[config.mk]
export PLATFORM = asap7
export DESIGN_NAME = adler32_byte_upd
export DESIGN_NICKNAME = d
export VERILOG_FILES = /design/src/rtl/adler32_pkg.sv /design/src/rtl/adler32_byte_upd.sv
export SDC_FILE = /design/constraint.sdc
export NUM_CORES = 1
export LEC_CHECK = 0
export ABC_AREA = 1
export BUFFER_PORTS_ARGS = -buffer_cell BUFx3_ASAP7_75t_R
export CAP_MARGIN = 20
export CORE_MARGIN = 1
export CORE_UTILIZATION = 24
export CORNER = WC
export DETAILED_ROUTE_END_ITERATION = 8
export GPL_TIMING_DRIVEN = 0
export PLACE_DENSITY = 0.54
export SLEW_MARGIN = 20
export SYNTH_ARGS = -nofsm -noshare
export SYNTH_HDL_FRONTEND = slang
export SYNTH_SLANG_ARGS = --single-unit
[constraint.sdc]
# times in ps, capacitances in fF
create_clock -name vclk -period 1300
set_input_delay 130 -clock vclk [all_inputs]
set_output_delay 130 -clock vclk [all_outputs]
set_load 2 [all_outputs]
[src/rtl/adler32_pkg.sv]
`default_nettype none
// ============================================================================
// Module   : adler32_pkg
// Purpose  : Shared Adler-32 constants, state encoding and byte order.
// Revision : 1.0
// ============================================================================
package adler32_pkg;

   localparam int unsigned C_ADLER_MOD      = 65521;
   localparam int unsigned C_DATA_WD        = 32;
   localparam int unsigned C_BYTES_PER_WORD = 4;

   typedef enum logic [2:0] {
      ST_IDLE  = 3'd0,
      ST_RUN   = 3'd1,
      ST_DRAIN = 3'd2,
      ST_WCHK  = 3'd3,
      ST_DONE  = 3'd4
   } state_t;

   // Byte 0 of a payload word sits in the MSBs and is summed first.
   function automatic logic [7:0] lead_byte(input logic [31:0] word);
      return word[31:24];
   endfunction

endpackage
`default_nettype wire

[src/rtl/adler32_byte_upd.sv]
`default_nettype none
// ============================================================================
// Module   : adler32_byte_upd
// Purpose  : One-byte Adler-32 step (A,B,d) -> (A',B') with modular reduction.
// Revision : 1.0
// ============================================================================
module adler32_byte_upd
   import adler32_pkg::*;
#(
   parameter int unsigned MOD = C_ADLER_MOD
) (
   input  wire logic [15:0] i_a,
   input  wire logic [15:0] i_b,
   input  wire logic [7:0]  i_d,
   output logic      [15:0] o_a,
   output logic      [15:0] o_b
);
   localparam logic [16:0] C_MOD17 = 17'(MOD);

   logic [16:0] w_a_sum;
   logic [16:0] w_b_sum;

   // Both operands are already reduced and d <= 255, so one subtract suffices.
   assign w_a_sum = {1'b0, i_a} + {9'd0, i_d};
   assign o_a     = 16'((w_a_sum >= C_MOD17) ? (w_a_sum - C_MOD17) : w_a_sum);
   assign w_b_sum = {1'b0, i_b} + {1'b0, o_a};
   assign o_b     = 16'((w_b_sum >= C_MOD17) ? (w_b_sum - C_MOD17) : w_b_sum);

endmodule
`default_nettype wire

After elaboration in Yosys (flattened, before gate mapping)
Index checks and enable logic that the tools add are counted.
{"block": "op_classes", "muxes": 2, "magnitude_cmp": 2, "add_sub_neg": 4}
{"cell": "$ge 17x16->1 const B", "n": 2}
{"cell": "$mux 16", "n": 2}
{"cell": "$sub 16x16->16 const B", "n": 2}
{"cell": "$add 16x16->17", "n": 1}
{"cell": "$add 16x8->17", "n": 1}
{"block": "totals", "ff_bits": 0, "elab_cells": 8, "in_bits": 40, "output_inout_bits": 32}

Longest topological paths before layout
Gate-level depths: netlist of the first run.
{"block": "logic_depth", "ltp_word": 6, "mapped_depth": 31, "ltp_nobuf": 29}

Least setup slack after synthesis of the first run
Ideal clock, no wire load.
{"block": "synth_path", "kind": "input-to-output", "startpoint": "input port i_a[1]", "endpoint": "output port o_b[8]", "path_slack_ps": -156.1, "path_buffers": 2, "arrival_ps": 1326.1, "required_ps": 1170.0, "path_stages": 29, "path_cell_list": "BUFx2 > INVx1 > FAx1 > NOR2x2 > OAI21x1 > INVx2 > OAI21x1 > NAND2x1 > NOR2x1 > NAND3x2 > NOR3x1 > AOI21x1 > OAI21x1 > NAND2x1 > FAx1 > INVx1 > OAI21x1 > OAI21x1 > INVx1 > OAI21x1 > XOR2x2 > AND2x2 > NAND2x1 > NOR2x1 > AOI21x1 > NAND2x2 > BUFx6f > NAND2x2 > NAND2x2"}
{"block": "synth_between", "elab_chain_cells": 6, "word_cells_on_any_way": 8, "cone_classes": "4 x add/sub; 2 x order compare; 2 x mux"}
{"item": "start, declared", "line": "adler32_byte_upd.sv:12", "source": "input wire logic [15:0] i_a,"}
{"item": "$add 16x8->17 *", "line": "adler32_byte_upd.sv:24", "source": "assign w_a_sum = {1'b0, i_a} + {9'd0, i_d};"}
{"item": "$sub 16x16->16 / $ge 17x16->1 (equally long branches)", "line": "adler32_byte_upd.sv:25", "source": "assign o_a = 16'((w_a_sum >= C_MOD17) ? (w_a_sum - C_MOD17) : w_a_sum);"}
{"item": "$mux 16 *", "line": "adler32_byte_upd.sv:25"}
{"item": "net o_a[1]", "line": "adler32_byte_upd.sv:15", "source": "output logic [15:0] o_a,"}
{"item": "$add 16x16->17 *", "line": "adler32_byte_upd.sv:26", "source": "assign w_b_sum = {1'b0, i_b} + {1'b0, o_a};"}
{"item": "$sub 16x16->16 / $ge 17x16->1 (equally long branches)", "line": "adler32_byte_upd.sv:27", "source": "assign o_b = 16'((w_b_sum >= C_MOD17) ? (w_b_sum - C_MOD17) : w_b_sum);"}
{"item": "$mux 16 *", "line": "adler32_byte_upd.sv:27"}
{"item": "end, declared", "line": "adler32_byte_upd.sv:16", "source": "output logic [15:0] o_b"}
The timed path passes the listed nets; every way through them passes the cells marked *.

Worst setup path in the final report of the first run
{"block": "layout_path", "startpoint": "input port i_a[0]", "endpoint": "output port o_b[11]"}
{"block": "layout_between", "elab_chain_cells": 6, "word_cells_on_any_way": 8, "cone_classes": "4 x add/sub; 2 x order compare; 2 x mux"}
{"item": "$add 16x8->17 *", "line": "adler32_byte_upd.sv:24"}
{"item": "$sub 16x16->16 / $ge 17x16->1 (equally long branches)", "line": "adler32_byte_upd.sv:25"}
{"item": "$mux 16 *", "line": "adler32_byte_upd.sv:25"}
{"item": "$add 16x16->17 *", "line": "adler32_byte_upd.sv:26"}
{"item": "$sub 16x16->16 / $ge 17x16->1 (equally long branches)", "line": "adler32_byte_upd.sv:27"}
{"item": "$mux 16 *", "line": "adler32_byte_upd.sv:27"}
Mark *: on every way between the ends. The rest lies on a longest branch, timed or not.

==> results.cfg, run 1 <==
[pwr]
p_sw_frac = 0.536
ir_drop_v = 0.00132
p_seq_frac = 0
p_clk_frac = 0
pwr_density_cell_nw_per_um2 = 1480
internal_power_uw = 58.0
combinationalPowerShare = 1.000
switchingPower_uw = 68.2
power_uw = 127
p_leak_uw = 0.897

[sta]
finalSetupViolCount = 0
hold_violations = 0
worst_slack_ps = 24.9
report.final.slew_viol_count = 0
post-route-period-util = 0.981
slew_headroom = 0.666
layout_min_cycle_time_ps = 1275
rsz0062_at_grt = yes
tightestPinTransition_ps = 107
fmax_mhz = 784

[routing]
drt_iter0_drc = 54
firstDrtPassIters = 4
viasPerCell = 5.69
wirelength_um = 1410
wl_per_cell_um = 1.53
num_vias = 5241
ant_nets = 0
drc = 0

[worst_setup_path]
slowest_stage = XOR2x2
cp.required_ps = 1170
path_delay_family = simple AND/OR/NAND/NOR gates
slowest_delay_ps = 54
cpMostUsedCell = NAND2x2
worstSetupPathType = input port to primary output
arrival_ps = 1145
start_kind = input port
cp-end-kind = primary output
critPathBufInv = 7
worstPathMaxFanout = 5

[finish]
diodes = 0
fin_cells = 921
nets = 845
n_fill_cell = 1383
design_area_sq_um = 85.8
regArea_sq_um = 0
area_growth_pct = 31.9
seq_cells = 0
layout-drive-gt1-share = 0.392
nClkBuffers = 0

[status]
outcome = finished, final reports clean

[placed_design]
port_buffers = 68
placedCellCount = 819
dpl_worst_slack_ps = -270
place_congestion = 0.551
dp_hpwl_um = 1280
place_area_sq_um = 75.3

[grt]
grt_pass1_vias = 5000
grt_overflow = 0
grt_use_total = 0.0498
grt_max_degree = 11
grt_pass1_wl_um = 2300

[floorplan]
ios = 72
die_h_um = 18.5
fp.dieW_um = 18.5
die_area_sq_um = 341
start_util = 0.245
core_area_sq_um = 266
num_rows = 60

[logic_synthesis]
synth_area_leaders = NAND2x1, AOI21x1, OAI21x1
synth_top_area_frac = 0.133
synth.distinct_cells = 28
synth.most_common_cell = INVx1
syn_area_sq_um = 65.1
seq_area_frac_synth = 0
synth_area_per_cell_sq_um = 0.103
synth_common_cells = INVx1, NAND2x1, NOR2x1, AOI21x1, OAI21x1
synth_fp_nets = 673
synth_cells = 631
ys_warn_count = 1
yosysTopAreaCell = NAND2x1

[clock_tree]
ctsHoldBuffers = 0

[run]
maxCapViolCount = 0

[min_path]
hold_path.class = input port to primary output
==> final timing paths <==
path	start	end	slack, ps	depth (start not counted)
min	i_b[0]	o_b[0]	386	4
max	i_a[0]	o_b[11]	25	32
==> layer usage <==
layer	track usage	up-vias	wire (um)
M1	-	2334	-
M2	0.118	2743	587
M3	0.107	124	721
M4	0.00433	40	40
M5	0.0101	0	56
M6	0	0	0
M7	0	-	0
==> power by group through the flow <==
stage / Clock (uW) / Sequential, uW / Combinational [uW]
5_1_grt: 0 / 0 / 134
3_5_place_dp: 0 / 0 / 111
4_1_cts: 0 / 0 / 121
3_3_place_gp: 0 / 0 / 110
2_1_floorplan: 0 / 0 / 91.1
6_report: 0 / 0 / 127
==> kinds of logic (layout without fill, tap and decap cells) <==
logic type,Yosys count,in the layout,synth area share
AND/OR/NAND/NOR,315,315,0.527
AO/OA/AOI/OAI,146,146,0.256
buffers and inverters,118,288,0.0871
XOR/XNOR,50,50,0.123
adder cells (fa/ha/maj),2,2,0.00627
==> through the flow <==
| step | util | setup TNS [ps] | hold WS (ps) |
|---|---|---|---|
| floorplan | - | -1484 | 329 |
| global placement | 0.283 | -4051 | 390 |
| detailed placement | 0.283 | -4079 | 390 |
| CTS | 0.305 | 0 | 390 |
| global route | 0.323 | -185 | 392 |
| finish | 0.323 | 0 | 386 |
==> cell usage in the layout, fill, tap and decap left out, types with 11 or more instances in the layout <==
cell     synthesis  routed
AOI21x1         66      66
AND2x2          22      21
NAND2x1         99      89
NAND2x2         25      35
NAND3x1         40      36
NOR2x1          79      74
INVx1          108     104
BUFx6f           3      16
XOR2x2          43      43
AO21x1          12      12
NOR2x2           6      11
OAI21x1         61      61
NOR3x1          22      20
BUFx2            2      82
BUFx3            2      72
AND3x1          18      18
==> final cells by class <==
| type | count | area, sq um | area share |
|---|---|---|---|
| Buffer | 7 | 1.15 | 0.0134 |
| Inverter | 111 | 5.04 | 0.0588 |
| Multi-Input combinational cell | 513 | 61.1 | 0.712 |
| Tap cell | 120 | 3.50 | 0.0408 |
| Timing Repair Buffer | 170 | 15.0 | 0.175 |
==> repair_timing <==
item	CTS	global route
setup buffers	65	36
cloned	0	1
setup endpoints to repair	16	16
gates resized for setup	13	28
hold endpoints to repair	0	0
pin swaps	44	40
Note: power is estimated with default switching activity, not from simulation.
==> inputs of run 2 (changes only) <==
--- a/config.mk
+++ b/config.mk
@@ -13,7 +13,7 @@
 export CORNER = WC
 export DETAILED_ROUTE_END_ITERATION = 8
 export GPL_TIMING_DRIVEN = 0
-export PLACE_DENSITY = 0.54
+export PLACE_DENSITY = 0.53
 export SLEW_MARGIN = 20
 export SYNTH_ARGS = -nofsm -noshare
 export SYNTH_HDL_FRONTEND = slang
==> constraint.sdc (replaced) <==
# times in ps, capacitances in fF
create_clock -name vclk -period 1260
set_input_delay 126 -clock vclk [all_inputs]
set_output_delay 126 -clock vclk [all_outputs]
set_load 2 [all_outputs]
==> results.cfg, run 2 (synthesized netlist as in run 1, its figures left out) <==
[worst_setup_path]
endpoint = o_b[14]
worstSetupPathDepth = 32
worstSetupPathType = input port to primary output
worstPathMaxFanout = 7
critPathBufInv = 9
critPathLaunch = i_d[0]
slowest_stage = FAx1
start_kind = input port
cp-end-kind = primary output
cpMostUsedCell = NAND2x2
path_delay_family = simple AND/OR/NAND/NOR gates
cp.required_ps = 1134
slowest_delay_ps = 77
arrival_ps = 1123

[routing]
firstDrtPassIters = 2
viasPerCell = 5.72
drt-m2-wl_um = 574
wl_per_cell_um = 1.54
drc = 0
ant_nets = 0
dr_wl_m3_um = 725
drt_iter0_drc = 34
num_vias = 5255
routed-wl-m4_um = 60
wirelength_um = 1420

[floorplan]
start_util = 0.245
ios = 72
die_area_sq_um = 341
core_area_sq_um = 266
die_h_um = 18.5
num_rows = 60
fp.dieW_um = 18.5

[grt]
grt_use_m2 = 0.117
busiest_layer = M2
grt_overflow = 0
m3_usage = 0.107
grt_pass1_vias = 4948
grt_use_total = 0.0500
grt_pass1_wl_um = 2310
use_m4 = 0.00616
grt_max_degree = 11

[finish]
nets = 843
n_fill_cell = 1414
layout_commonest_cell = INVx1
area_growth_pct = 33.1
diodes = 0
nClkBuffers = 0
layout-drive-gt1-share = 0.403
regArea_sq_um = 0
multi_input_area_sq_um = 61.8
fin_cells = 919
seq_cells = 0
final_cell_mix = INVx1, NAND2x1, BUFx3

[pwr]
pwr_density_cell_nw_per_um2 = 1530
ir_drop_v = 0.00134
p_leak_uw = 0.905

[min_path]
hold_path.class = input port to primary output

[sta]
post-route-period-util = 0.991
hold_violations = 0
report.final.slew_viol_count = 0
layout_min_cycle_time_ps = 1249
fmax_mhz = 801
slew_headroom = 0.673
tightestPinTransition_ps = 105
rsz0062_at_grt = yes
finalSetupViolCount = 0
tns_ps = 0

[placed_design]
placedCellCount = 819
port_buffers = 68
dp_hpwl_um = 1290
place_congestion = 0.552

[run]
maxCapViolCount = 0

[clock_tree]
ctsHoldBuffers = 0

[status]
outcome = finished, final reports clean
[run 2: cell type report]
cell class,count,share of cell area
well taps,120,0.0404
inverters,111,0.0586
repair buffers,168,0.173
multi-input cells,513,0.713
plain buffers,7,0.0146
[run 2: routing by layer]
| layer | part of all wire | vias up |
|---|---|---|
| M7 | 0 | - |
| M6 | 0 | 0 |
| M5 | 0.041 | 0 |
| M2 | 0.40 | 2759 |
| M4 | 0.042 | 38 |
| M1 | - | 2328 |
| M3 | 0.51 | 130 |
[run 2: worst min-delay path by stage]
stage                     cells after the start  endpoint  startpoint
final                                         4    o_b[0]      i_b[0]
after global placement                        4    o_b[0]      i_b[0]
after CTS                                     4    o_b[0]      i_b[0]
after detailed placement                      4    o_b[0]      i_b[0]
after global routing                          4    o_b[0]      i_b[0]
after floorplan                               2   o_a[15]     i_a[15]
[run 2: metrics by stage]
stage / setup slack (ps) / util / total power [uW] / instance area [sq um] / hold slack, ps
4_1_cts: 0.636 / 0.311 / 126 / 82.6 / 379
3_3_place_gp: -300 / 0.283 / 114 / 75.3 / 382
2_1_floorplan: -137 / - / 93.9 / 65.9 / 321
5_1_grt: -38.7 / 0.326 / 140 / 86.6 / 384
3_5_place_dp: -303 / 0.283 / 114 / 75.3 / 382
6_report: 11.0 / 0.326 / 133 / 86.6 / 378
[run 2: timing repair]
action	4_1_cts	5_1_grt
cloned	0	1
setup buffers	67	33
gates resized for setup	33	22
setup endpoints to repair	16	16
pin swaps	58	52
[run 2: power by group]
part / leakage (uW) / internal [uW] / total (uW) / switching [uW]
Clock: 0 / 0 / 0 / 0
Sequential: 0 / 0 / 0 / 0
Combinational: 0.905 / 60.4 / 133 / 71.3
Total: 0.905 / 60.4 / 133 / 71.3
[run 2: worst min-delay path, cell delays in order]
cell    delay (ps)
BUFx3           20
XOR2x2          42
XOR2x2          38
BUFx6f          24
